<file path="config.mk">
export PLATFORM = asap7
export DESIGN_NAME = issue_scheduler
export DESIGN_NICKNAME = d
export VERILOG_FILES = /design/src/rtl/dispatch_pkg.sv /design/src/rtl/cdb_slot_shreg.sv /design/src/rtl/issue_scheduler.sv
export SDC_FILE = /design/constraint.sdc
export NUM_CORES = 1
export LEC_CHECK = 0
export BUFFER_PORTS_ARGS = -buffer_cell BUFx3_ASAP7_75t_R
export CORE_UTILIZATION = 30
export CORNER = TC
export DETAILED_ROUTE_END_ITERATION = 7
export SYNTH_ARGS = -nofsm -noshare
export SYNTH_HDL_FRONTEND = slang
export SYNTH_HIERARCHICAL = 1
export SYNTH_MINIMUM_KEEP_SIZE = 0
export SYNTH_SLANG_ARGS = --single-unit
</file>
<file path="constraint.sdc">
# times in ps, capacitances in fF
create_clock -name clock -period 287 [get_ports clock]
set_input_delay 0 -clock clock [delete_from_list [all_inputs] [get_ports clock]]
set_output_delay 0 -clock clock [all_outputs]
set_load 2 [all_outputs]
</file>
<file path="src/rtl/dispatch_pkg.sv">
// Shared definitions for the issue scheduler: CDB owner codes, the
// reservation-slot record and default widths.
package dispatch_pkg;

  localparam int TAG_W_DEFAULT   = 5;
  localparam int MUL_LAT_DEFAULT = 4;

  // Which execution unit owns the CDB in a given cycle.
  typedef enum logic [1:0] {
    CDB_SRC_NONE = 2'b00,
    CDB_SRC_INT  = 2'b01,
    CDB_SRC_LDST = 2'b10,
    CDB_SRC_MUL  = 2'b11
  } cdb_src_e;

  // One CDB reservation: owner and the ROB tag it will drive.
  typedef struct packed {
    cdb_src_e                 src;
    logic [TAG_W_DEFAULT-1:0] tag;
  } cdb_slot_t;

endpackage

</file>
<file path="src/rtl/cdb_slot_shreg.sv">
// CDB reservation shift register. Slot k names the bus owner k cycles from
// now. Single-cycle units load at slot 0, the multiplier loads at the far
// end, and everything else moves one slot closer each cycle.
module cdb_slot_shreg
  import dispatch_pkg::*;
#(
  parameter int MUL_LAT = MUL_LAT_DEFAULT,
  parameter int TAG_W   = TAG_W_DEFAULT
) (
  input  logic             clock,
  input  logic             reset,
  input  logic             head_load,
  input  logic [1:0]       head_src,
  input  logic [TAG_W-1:0] head_tag,
  input  logic             tail_load,
  input  logic [TAG_W-1:0] tail_tag,
  output logic             slot1_free,
  output logic [1:0]       cdb_src,
  output logic [TAG_W-1:0] cdb_tag,
  output logic [3:0]       busy
);

  cdb_src_e         src_q [MUL_LAT];
  logic [TAG_W-1:0] tag_q [MUL_LAT];

  // Advance reservations one slot per cycle; load new owners at both ends.
  // NOTE: non-blocking assignments let every slot read its neighbour's old
  // value, so the shift happens in parallel regardless of statement order.
  always_ff @(posedge clock) begin
    if (reset) begin
      // NOTE: the slot array is reset (unlike a data RAM) because a stale
      // owner would be driven onto the CDB and would block int/LD-ST grants.
      for (int k = 0; k < MUL_LAT; k++) begin
        src_q[k] <= CDB_SRC_NONE;
        tag_q[k] <= '0;
      end
    end else begin
      for (int k = 1; k < MUL_LAT - 1; k++) begin
        src_q[k] <= src_q[k+1];
        tag_q[k] <= tag_q[k+1];
      end
      // A head load only happens when slot 1 is empty, so nothing is lost.
      if (head_load) begin
        src_q[0] <= cdb_src_e'(head_src);
        tag_q[0] <= head_tag;
      end else begin
        src_q[0] <= src_q[1];
        tag_q[0] <= tag_q[1];
      end
      src_q[MUL_LAT-1] <= tail_load ? CDB_SRC_MUL : CDB_SRC_NONE;
      tag_q[MUL_LAT-1] <= tail_load ? tail_tag : '0;
    end
  end

  assign slot1_free = (src_q[1] == CDB_SRC_NONE);
  assign cdb_src    = src_q[0];
  assign cdb_tag    = tag_q[0];

  // Count occupied slots, including the current bus owner in slot 0.
  always_comb begin
    busy = '0;
    for (int k = 0; k < MUL_LAT; k++) begin
      busy = busy + {3'b000, (src_q[k] != CDB_SRC_NONE)};
    end
  end

endmodule

</file>
<file path="src/rtl/issue_scheduler.sv">
// Issue scheduler: grants one integer-or-LD/ST instruction and optionally
// one multiply per cycle, booking CDB cycles so no two results collide.
module issue_scheduler
  import dispatch_pkg::*;
#(
  parameter int MUL_LAT = MUL_LAT_DEFAULT,
  parameter int TAG_W   = TAG_W_DEFAULT
) (
  input  logic             clock,
  input  logic             reset,
  input  logic             issueque_int_ready,
  input  logic [TAG_W-1:0] issueque_int_tag,
  input  logic             issueque_ld_st_ready,
  input  logic [TAG_W-1:0] issueque_ld_st_tag,
  input  logic             issueque_mul_ready,
  input  logic [TAG_W-1:0] issueque_mul_tag,
  input  logic             Cdb_flush,
  output logic             issue_int,
  output logic             issue_ld_st,
  output logic             issue_mul,
  output logic [1:0]       cdb_sel,
  output logic [TAG_W-1:0] cdb_expect_tag,
  output logic [3:0]       cdb_slots_busy
);

  logic             slot1_free;
  logic             lru;        // 1: LD/ST granted most recently, int wins next tie
  logic             head_load;
  cdb_src_e         head_src;
  logic [TAG_W-1:0] head_tag;

  // Arbitrate int vs LD/ST by LRU when next cycle's CDB slot is free;
  // the multiplier's slot at distance MUL_LAT is always free.
  always_comb begin
    // NOTE: every output gets a default first so no path can infer a latch.
    issue_int   = 1'b0;
    issue_ld_st = 1'b0;
    issue_mul   = 1'b0;
    if (!reset && !Cdb_flush) begin
      issue_mul = issueque_mul_ready;
      if (slot1_free) begin
        if (issueque_int_ready && issueque_ld_st_ready) begin
          issue_int   = lru;
          issue_ld_st = !lru;
        end else begin
          issue_int   = issueque_int_ready;
          issue_ld_st = issueque_ld_st_ready;
        end
      end
    end
  end

  assign head_load = issue_int | issue_ld_st;
  assign head_src  = issue_int ? CDB_SRC_INT : CDB_SRC_LDST;
  assign head_tag  = issue_int ? issueque_int_tag : issueque_ld_st_tag;

  // Remember which single-cycle queue was served last.
  always_ff @(posedge clock) begin
    if (reset) begin
      lru <= 1'b1;
    end else if (issue_int) begin
      lru <= 1'b0;
    end else if (issue_ld_st) begin
      lru <= 1'b1;
    end
  end

  cdb_slot_shreg #(
    .MUL_LAT (MUL_LAT),
    .TAG_W   (TAG_W)
  ) u_slots (
    .clock      (clock),
    .reset      (reset),
    .head_load  (head_load),
    .head_src   (head_src),
    .head_tag   (head_tag),
    .tail_load  (issue_mul),
    .tail_tag   (issueque_mul_tag),
    .slot1_free (slot1_free),
    .cdb_src    (cdb_sel),
    .cdb_tag    (cdb_expect_tag),
    .busy       (cdb_slots_busy)
  );

endmodule

</file>
==> results of run 1 <==
worst min-delay path, stage by stage:
cell and delay, ps:
BUFx3 13, INVx1 8, OA21x2 23, OR3x1 27
final timing paths:
check                           depth (start not counted)                   to                  from  slack, ps
worst min-delay path                                    4                  lru    issueque_int_ready          2
worst max-delay path                                    5    cdb_slots_busy[1]   u_slots/src_q[1][0]          5
worst min register to register                          1  u_slots/tag_q[0][7]  u_slots/tag_q[0][12]         40
worst max register to register                          6  u_slots/tag_q[0][1]                   lru         43
layer usage:
| layer | part of all wire (%) | global-route usage (%) |
|---|---|---|
| M7 | 0 | 0 |
| M6 | 0 | 0 |
| M5 | 2.1 | 0.601 |
| M4 | 8.5 | 1.92 |
| M3 | 45 | 6.70 |
| M2 | 44 | 8.07 |
power by group:
group	switching, mW	internal (mW)	leakage, nW	total (mW)
registers	0.00141	0.109	5.78	0.111
logic	0.0136	0.0193	13.4	0.0329
clock network	0.0299	0.0172	0.341	0.0471
layout by cell type, fill, tap and decap left out, drive strengths merged:
master,count
BUF,64
DFFHQN,26
INV,15
NOR2,13
NAND2,10
AND3,7
AND2,6
AO21,6
OA211,5
OA21,2
OR2,2
AOI21,2
XNOR2,2
AND5,1
AND4,1
OR3,1
FA,1
TIELO,1
registers in the layout (all words and copies together) (netlist names):
name / flops
u_slots/tag_q: 20
lru: 1
u_slots/src_q: 5
cell families after synthesis:
logic type	Yosys count	synth area share, %
and+or+nand+nor	41	25.2
DFF	26	49.4
buffers and inverters	24	11.1
AOI/OAI and AO/OA	15	10.6
xor gates and xnor gates	2	2.09
adders and majority gates	1	1.33
other	1	0.285
cells in the mapped netlist (5+ instances only):
| master | number | area (um2) |
|---|---|---|
| BUFx2 | 6 | 0.437 |
| AO21x2 | 5 | 0.510 |
| AND3x1 | 7 | 0.612 |
| INVx1 | 12 | 0.525 |
| AND2x2 | 6 | 0.525 |
| NAND2x1 | 9 | 0.787 |
| DFFHQNx1 | 26 | 7.58 |
| OA211x2 | 5 | 0.583 |
| NOR2x1 | 13 | 1.14 |
repair_timing:
| item | CTS | global route |
|---|---|---|
| pin swaps | 1 | 2 |
| endpoints found under the hold margin | 26 | 0 |
| gates resized for setup | 1 | 1 |
| endpoints found under the setup margin | 1 | 1 |
| hold buffers | 23 | 0 |
| setup buffers | 1 | 1 |
cell type report:
| class | count | area (um2) |
|---|---|---|
| inverter | 15 | 0.773 |
| tie | 1 | 0.0437 |
| tap | 52 | 1.52 |
| multi-input combinational | 59 | 6.01 |
| fill | 234 | 28.4 |
| sequential | 26 | 7.60 |
| clock buffer | 4 | 0.335 |
| timing repair buffer | 60 | 4.97 |
==> key figures, run 1 <==
Yosys
  – Post-Synthesis Cell Area: ~15 um2
  – FFs w/ async S/R, synth: 0%
  – Yosys reg bits: 26
  – Yosys warnings: 33
  – Prevailing post-synth register cell: DFFHQNx1
  – Syn Nets: 132
  – Sequential area share after synthesis: approximately half
  – Synth cell types: 26
  – Mean post-synth cell area: between 0.1 and 0.15 um2
  – Cells after synthesis: 110

Setup path
  – WP buf/inv: 2
  – Crit. End Element: output port
  – Crit path max-delay cell type: DFFHQNx2
  – Critical Path RT: approximately 290 ps
  – Slowest stage delay, CP: about 73 ps
  – Startpoint Class: flop
  – CP cell instances: FAx1 > INVx1 > AO21x1 > XNOR2x2 > BUFx3
  – Worst EP arrival: about 280 ps
  – Kind of critical path: flop to output port
  – Top Family by Delay on Critical Path: flip-flops
  – Crit path max fanout: 2

Finish
  – Post-route insts no fill: roughly 220
  – Antenna cells: 0
  – Share of layout cells above drive strength 1: roughly 56%
  – Final net count: 188
  – Fin area: 21.2 um2
  – Layout Area Growth over Synthesis: 38.5%
  – Layout Utilization: a little over two fifths

Place
  – DP HPWL: around 180 um
  – Gpl congestion: 0.482
  – Placed Cells: around 190
  – Place WS: around 47 ps
  – Placed cell area: 19.0 um2
  – IO Port Bufs: 33

Detailed routing
  – M4 wire len: roughly 20 um
  – Wire length on M2: roughly 100 um
  – DR vias: between 900 and 1000
  – Starting DRT DRC Count: 3
  – M3 WL: 105 um
  – Drt drc: 0
  – WL/cell: between 1 and 1.5 um
  – Vias per cell: 4.58
  – Post-DRT Antenna Nets: 0
  – Drt first pass iters: 2
  – Post-Route WL: roughly 230 um

Pwr
  – Max VDD drop: between 2 and 2.5 mV
  – Leak Pwr: just under 20 nW
  – Tot Pwr: between 150 and 200 uW
  – Power per standard cell area: 8980 nW/um2

STA
  – Tcrit/Tclk final: 98.4%
  – Final Setup Violations: 0
  – Hold Vio Cnt, Final: 0
  – WHS: ~1.8 ps
  – RSZ-0062 raised after global routing: yes
  – Worst Skew: slightly below 5 ps
  – Peak Freq: approximately 3.5 GHz
  – Final setup margin: roughly 4.6 ps
  – Minimum clock period: around 280 ps
  – Total Neg Setup Slack: 0 ps
  – Final slew viol count: 0
  – Worst-margin pin slew: 63.5 ps
  – Relative slew slack: roughly four fifths

Job
  – Max Cap Violations: 0

Global routing
  – Via count of the first global-routing pass: 945
  – Global Route Usage Sum: 3.56%
  – First-pass GRT wire length: around 400 um
  – Grt ovf: 0
  – Largest net degree at the start of global routing: 17

Floorplan
  – Die area: 83.7 um2
  – Starting density of the core: 30.9%
  – Chip width: 9.15 um
  – Core ar.: between 40 and 50 um2
  – # rows: 26
  – Num ports: 35
  – Die Ht: roughly 9.2 um

Outcome
  – Status: complete, no violations

Clock network
  – CTS tree: built
  – CTS HTree Levels: 1
  – Root Buffer: BUFx2
  – Clock sinks: 26
  – Clock Latency Late Sink: around 50 ps
  – Reg clk slew, reported paths: approximately 41 ps
  – CTS Buffer Depth: 2
  – CTS buffer count: 3

Hold path
  – Hold WC Path Type: input port to flop
Power figures use the tool's default switching activity.
==> run 2: changes to the inputs <==
--- a/config.mk
+++ b/config.mk
@@ -9,6 +9,7 @@
 export CORE_UTILIZATION = 30
 export CORNER = TC
 export DETAILED_ROUTE_END_ITERATION = 7
+export REMOVE_ABC_BUFFERS = 1
 export SYNTH_ARGS = -nofsm -noshare
 export SYNTH_HDL_FRONTEND = slang
 export SYNTH_HIERARCHICAL = 1
==> run 2 against run 1 <==
Critical path depth did not move. Non-clock buffer count grew 1. Clock skew down 0.41 ps. Total power decreased by 1.8%. Sequential power about the same. Final area grew 0.14%. Combinational power is essentially flat. Utilization up 0.059 points. Global-route usage rose by 0.18 points. Setup slack improved by 4.6 ps. Largest cell class unchanged. Largest power group unchanged.
==> key figures, run 2 (synthesis results as in run 1) <==
Setup path
  – Critical Path RT: 287 ps (about the same)
  – CP cell instances: FAx1 > INVx1 > AO21x1 > XNOR2x2 > BUFx6f
  – Startpoint Class: flop
  – Slowest stage delay, CP: 70 ps (-3 ps)
  – Worst EP arrival: 278 ps (-5 ps)
  – Kind of critical path: flop to output port
  – Crit. End Element: output port
  – Crit path max-delay cell type: DFFHQNx1
  – Crit path max fanout: 2 (unchanged)

Floorplan
  – Die area: 83.7 um2 (unchanged)
  – Chip width: 9.15 um (unchanged)
  – # rows: 26 (unchanged)
  – Die Ht: 9.15 um (unchanged)
  – Starting density of the core: 30.9% (unchanged)
  – Num ports: 35 (unchanged)
  – Core ar.: 49.7 um2 (unchanged)

Place
  – Placed Cells: 188 (unchanged)
  – IO Port Bufs: 33 (unchanged)
  – Gpl congestion: 0.490 (+1.6%)
  – DP HPWL: 192 um (+5.2%)

Pwr
  – Sw frac: 24.8% (+1.3 points)
  – Internal: 141 uW (-3.5%)
  – Power per standard cell area: 8800 nW/um2 (-2.0%)
  – NetSw: 46.5 uW (+3.4%)
  – Combinational Power Share: 17.4% (+0.2 points)
  – Leak Pwr: 19.6 nW (+0.63%)
  – Clk network pwr share: 23.4% (-1.3 points)
  – Max VDD drop: 2.23 mV (+3.5%)
  – Sequential share of power: 59.1% (+1.0 points)
  – Tot Pwr: 187 uW (-1.8%)

Global routing
  – Via count of the first global-routing pass: 1042 (+10%)
  – First-pass GRT wire length: 409 um (+3.5%)
  – Grt ovf: 0 (unchanged)
  – Largest net degree at the start of global routing: 17 (unchanged)
  – Global Route Usage Sum: 3.74% (+0.18 points)

STA
  – Total Neg Setup Slack: 0 ps (unchanged)
  – RSZ-0062 raised after global routing: yes
  – Worst Skew: 4.47 ps (-0.405 ps)
  – Peak Freq: 3.60 GHz (+1.6%)
  – Worst-margin pin slew: 61.5 ps (-1.99 ps)
  – Hold Vio Cnt, Final: 0 (unchanged)
  – Tcrit/Tclk final: 96.8% (-1.6 points)
  – Final slew viol count: 0 (unchanged)
  – Final Setup Violations: 0 (unchanged)
  – WHS: 1.57 ps (-0.211 ps)
  – Relative slew slack: 80.8% (+0.62 points)
  – Minimum clock period: 278 ps (-4.56 ps)

Finish
  – Largest regs: u_slots/tag_q x20, u_slots/src_q x5, lru x1
  – Antenna cells: 0 (unchanged)
  – Layout Area Growth over Synthesis: 38.7%
  – Commonest non-fill, non-tap cell in the layout: BUFx3
  – Biggest register: u_slots/tag_q
  – Largest register FFs: 20 (unchanged)
  – Post-route insts no fill: 218 (+0.46%)
  – Final net count: 189 (+0.53%)
  – Layout Utilization: 42.8% (+0.059 points)
  – Most frequent cells in the layout: BUFx3, BUFx2, DFFHQNx1
  – Share of layout cells above drive strength 1: 55.4% (-0.34 points)
  – Fill count: 225 (-3.8%)

Clock network
  – CTS Buffer Depth: 2 (unchanged)
  – Clock sinks: 26 (unchanged)
  – Reg clk slew, reported paths: 43 ps (about the same)
  – Root Buffer: BUFx2
  – CTS buffer count: 3 (unchanged)
  – Clock Latency Late Sink: 50 ps (about the same)
  – CTS HTree Levels: 1 (unchanged)
  – CTS tree: built

Outcome
  – Status: complete, no violations

Detailed routing
  – Drt drc: 0 (unchanged)
  – WL/cell: 1.09 um (+1.2%)
  – Vias per cell: 4.59 (+0.14%)
  – Drt first pass iters: 3 (+1)
  – Post-Route WL: 238 um (+1.7%)
  – Post-DRT Antenna Nets: 0 (unchanged)
  – DR vias: 1000 (+0.60%)
  – Starting DRT DRC Count: 22 (+19)

Hold path
  – Hold WC Path Type: input port to flop

Job
  – Max Cap Violations: 0 (unchanged)
-- run 2: changes by cell type in the layout (fill, tap and decap cells not counted), sizes merged --
cell  change
INV       +1
-- run 2: timing repair --
| item | in CTS | in global routing |
|---|---|---|
| setup buffers | 1 | 2 |
| endpoints found under the setup margin | 1 | 1 |
| endpoints found under the hold margin | 26 | 0 |
| gates resized for setup | 0 | 1 |
| pin swaps | 0 | 1 |
| hold buffers | 23 | 0 |
-- run 2: layout make-up --
| type | instances | area, um2 | share of cell area (%) |
|---|---|---|---|
| Multi-Input combinational cell | 59 | 6.01 | 28.2 |
| Sequential cell | 26 | 7.58 | 35.6 |
| Timing Repair Buffer | 61 | 5.06 | 23.8 |
| Tie cell | 1 | 0.0437 | 0.206 |
| Clock buffer | 3 | 0.219 | 1.03 |
| Clock inverter | 1 | 0.0729 | 0.343 |
| Tap cell | 52 | 1.52 | 7.13 |
| Inverter | 15 | 0.773 | 3.63 |
-- run 2: path summary, 6_finish.rpt --
check	startpoint	endpoint	slack, ps	cells past startpoint
worst min register to register	u_slots/tag_q[0][17]	u_slots/tag_q[0][12]	41	1
worst max register to register	lru	u_slots/tag_q[0][0]	44	6
worst max-delay path	u_slots/src_q[3][0]	cdb_slots_busy[1]	9	5
worst min-delay path	issueque_int_ready	lru	2	4
-- run 2: metrics by stage --
| step | cell area (um2) | setup WS, ps |
|---|---|---|
| global placement | 19.0 | 48.9 |
| detailed placement | 19.0 | 46.3 |
| finish | 21.3 | 9.14 |
| CTS | 21.0 | 3.30 |
| global route | 21.3 | -2.38 |
| floorplan | 14.4 | 29.1 |
-- run 2: metal layers --
metal / routed length (um) / track usage (%)
M2: 84 / 6.55
M3: 120 / 7.91
M4: 17 / 1.77
M5: 16 / 1.95
M6: 0 / 0
M7: 0 / 0
-- run 2: critical path, delay by kind of cell (launching register included) --
family / cells / cell delay [ps]
AO/OA/AOI/OAI: 1 / 21
adder cells (fa/ha/maj): 1 / 62
flip-flops: 1 / 70
buffers and inverters: 2 / 38
XOR/XNOR: 1 / 36
-- run 2: power by group through the flow --
| stage | Sequential [mW] | Clock, mW | Combinational (mW) |
|---|---|---|---|
| floorplan | 0.116 | 0 | 0.0144 |
| global placement | 0.116 | 0 | 0.0273 |
| detailed placement | 0.116 | 0 | 0.0276 |
| CTS | 0.111 | 0.0451 | 0.0322 |
| global route | 0.111 | 0.0478 | 0.0341 |
| finish | 0.111 | 0.0439 | 0.0326 |
==> run 3: changes to the inputs <==
--- a/config.mk
+++ b/config.mk
@@ -6,9 +6,10 @@
 export NUM_CORES = 1
 export LEC_CHECK = 0
 export BUFFER_PORTS_ARGS = -buffer_cell BUFx3_ASAP7_75t_R
-export CORE_UTILIZATION = 30
+export CORE_UTILIZATION = 45
 export CORNER = TC
 export DETAILED_ROUTE_END_ITERATION = 7
+export PLACE_DENSITY = 0.71
 export REMOVE_ABC_BUFFERS = 1
 export SYNTH_ARGS = -nofsm -noshare
 export SYNTH_HDL_FRONTEND = slang
==> run 3 against run 2 <==
Critical path depth unchanged. Critical path type unchanged. Highest routed layer unchanged. Combinational power increased by 3%. Wire length increased by 0.84%. Largest power group unchanged. Critical endpoint unchanged. Clock skew increased by 0.18 ps.
==> key figures, run 3 (synthesis results as in run 1) <==
Pwr
  – Sw frac: 24.2% (-0.68 points)
  – Combinational Power Share: 18.1% (+0.7 points)
  – Sequential share of power: 60.0% (+0.9 points)
  – Max VDD drop: 5.98 mV (+170%)
  – Power per standard cell area: 8740 nW/um2 (-0.71%)
  – Leak Pwr: 20.0 nW (+1.7%)
  – Internal: 140 uW (-0.49%)
  – Clk network pwr share: 21.9% (-1.5 points)
  – NetSw: 44.6 uW (-4.1%)

Clock network
  – Clock sinks: 26 (unchanged)
  – Root Buffer: BUFx2
  – CTS tree: built
  – Reg clk slew, reported paths: 41 ps (-2 ps)
  – CTS buffer count: 3 (unchanged)
  – CTS HTree Levels: 1 (unchanged)
  – Clock Latency Late Sink: 49 ps (about the same)
  – CTS Buffer Depth: 2 (unchanged)

Place
  – Placed Cells: 178 (-5.3%)
  – IO Port Bufs: 33 (unchanged)
  – Gpl congestion: 0.477 (-2.7%)
  – DP HPWL: 184 um (-4.1%)
  – Placed cell area: 18.7 um2 (-1.5%)

Detailed routing
  – Vias per cell: 4.67 (+1.8%)
  – Drt first pass iters: 2 (-1)
  – Drt drc: 0 (unchanged)
  – Post-Route WL: 240 um (+0.84%)
  – Starting DRT DRC Count: 10 (-55%)
  – WL/cell: 1.15 um (+5.2%)
  – DR vias: 976 (-2.4%)
  – Wire length on M2: 87 um (+3.6%)
  – M4 wire len: 25 um (+47%)
  – Post-DRT Antenna Nets: 0 (unchanged)
  – M3 WL: 116 um (-3.3%)

Setup path
  – Startpoint Class: flop
  – Slowest stage delay, CP: 70 ps (about the same)
  – Crit. End Element: output port
  – Worst setup startpoint: u_slots/src_q[3][0]
  – Kind of critical path: flop to output port
  – Crit path max-delay cell type: DFFHQNx1
  – Critical Path RT: 287 ps (about the same)
  – Crit path max fanout: 2 (unchanged)
  – Crit Reg-Reg Startpoint: lru
  – Worst r2r path cells: 6 (unchanged)
  – FF-to-FF setup slack: 26 ps (-17 ps)
  – Worst Setup EP: cdb_slots_busy[1]
  – CP cell instances: FAx1 > INVx1 > AO21x1 > XNOR2x2 > BUFx6f
  – Reg-to-reg critical path endpoint: u_slots/tag_q[0][2]
  – Worst EP arrival: 283 ps (+5 ps)

Global routing
  – GRT busiest layer: M3
  – GR Util M3: 11.2% (+3.3 points)
  – Grt ovf: 0 (unchanged)
  – M4 Track Usage GR: 2.92% (+1.1 points)
  – GRT M2 Usage: 10.1% (+3.6 points)
  – Largest net degree at the start of global routing: 17 (unchanged)
  – Global Route Usage Sum: 5.43% (+1.7 points)
  – First-pass GRT wire length: 422 um (+3.2%)
  – Via count of the first global-routing pass: 1039 (-0.29%)

Finish
  – Most frequent cells in the layout: BUFx3, BUFx2, DFFHQNx1
  – Commonest non-fill, non-tap cell in the layout: BUFx3
  – Post-route insts no fill: 209 (-4.1%)
  – Layout Area Growth over Synthesis: 37.7%
  – Largest regs: u_slots/tag_q x20, u_slots/src_q x5, lru x1
  – Fill count: 163 (-28%)
  – Biggest register: u_slots/tag_q
  – Share of layout cells above drive strength 1: 55.7% (+0.27 points)
  – Antenna cells: 0 (unchanged)
  – Final net count: 191 (+1.1%)
  – Fin area: 21.1 um2 (-0.69%)
  – Largest register FFs: 20 (unchanged)

Floorplan
  – Die area: 61.4 um2 (-27%)
  – # rows: 21 (-19%)
  – Chip width: 7.84 um (-14%)
  – Core ar.: 32.8 um2 (-34%)
  – Num ports: 35 (unchanged)
  – Starting density of the core: 46.8% (+16 points)
  – Die Ht: 7.84 um (-14%)

STA
  – Hold Vio Cnt, Final: 0 (unchanged)
  – Worst-margin pin slew: 61.8 ps (+0.324 ps)
  – RSZ-0062 raised after global routing: yes
  – Minimum clock period: 283 ps (+5.02 ps)
  – Tcrit/Tclk final: 98.6% (+1.8 points)
  – Worst Skew: 4.65 ps (+0.182 ps)
  – Final Setup Violations: 0 (unchanged)
  – Peak Freq: 3.54 GHz (-1.8%)
  – Final slew viol count: 0 (unchanged)
  – Relative slew slack: 80.7% (-0.10 points)

Job
  – Max Cap Violations: 0 (unchanged)

Outcome
  – Status: complete, no violations

Hold path
  – Hold WC Path Type: input port to flop
run 3: repair_timing:
item,in CTS,in global routing
setup buffers,1,3
hold buffers,24,0
pin swaps,0,2
setup endpoints to repair,1,1
endpoints found under the hold margin,26,0
gates resized for setup,0,2
run 3: cell type report:
type,instances,area [um2],area share [%]
clock buffers,3,0.219,1.04
inverters,15,0.773,3.66
multi-input cells,59,6.01,28.4
flip-flops and latches,26,7.58,35.9
well taps,42,1.22,5.80
tie cells,1,0.0437,0.207
repair buffers,63,5.28,25.0
run 3: power groups by stage:
stage          logic [mW]  registers [mW]  clock network, mW
2_1_floorplan      0.0144           0.116                  0
3_3_place_gp       0.0271           0.116                  0
3_5_place_dp       0.0275           0.116                  0
4_1_cts            0.0324           0.111             0.0410
5_1_grt            0.0350           0.111             0.0440
6_report           0.0335           0.111             0.0404
run 3: worst min path at each step:
stage / start / to / slack (ps) / cells after the start
4_1_cts: reset / u_slots/src_q[0][1] / 6 / 4
3_3_place_gp: issueque_mul_tag[3] / u_slots/tag_q[0][18] / 19 / 2
2_1_floorplan: reset / u_slots/src_q[0][0] / -5 / 1
3_5_place_dp: issueque_mul_tag[4] / u_slots/tag_q[0][19] / 19 / 2
5_1_grt: issueque_mul_tag[2] / u_slots/tag_q[0][17] / 7 / 5
6_report: reset / u_slots/src_q[0][1] / 6 / 4
run 3: stage by stage:
step / TNS (ps) / total power [mW] / hold slack (ps) / util (%) / setup WS, ps
2_1_floorplan: 0 / 0.130 / -5.29 / - / 29.1
3_3_place_gp: 0 / 0.143 / 19.0 / 57.1 / 36.1
3_5_place_dp: 0 / 0.143 / 19.3 / 57.1 / 29.1
4_1_cts: 0 / 0.184 / 6.41 / 63.3 / 2.48
5_1_grt: -9.29 / 0.190 / 6.50 / 64.5 / -5.94
6_report: 0 / 0.185 / 5.55 / 64.5 / 4.12
run 3: worst max-delay path: cells and delay by family (launching register included):
family / cells / cell delay (ps)
adders and majority gates: 1 / 66
DFF: 1 / 70
AOI/OAI and AO/OA: 1 / 21
xor gates and xnor gates: 1 / 37
buffers and inverters: 2 / 39
run 3: routing by layer:
layer  part of all wire [%]  vias to the layer above
M7                        0                        -
M5                      4.2                        0
M3                       48                       44
M1                        -                      449
M2                       36                      467
M6                        0                        0
M4                       10                       16
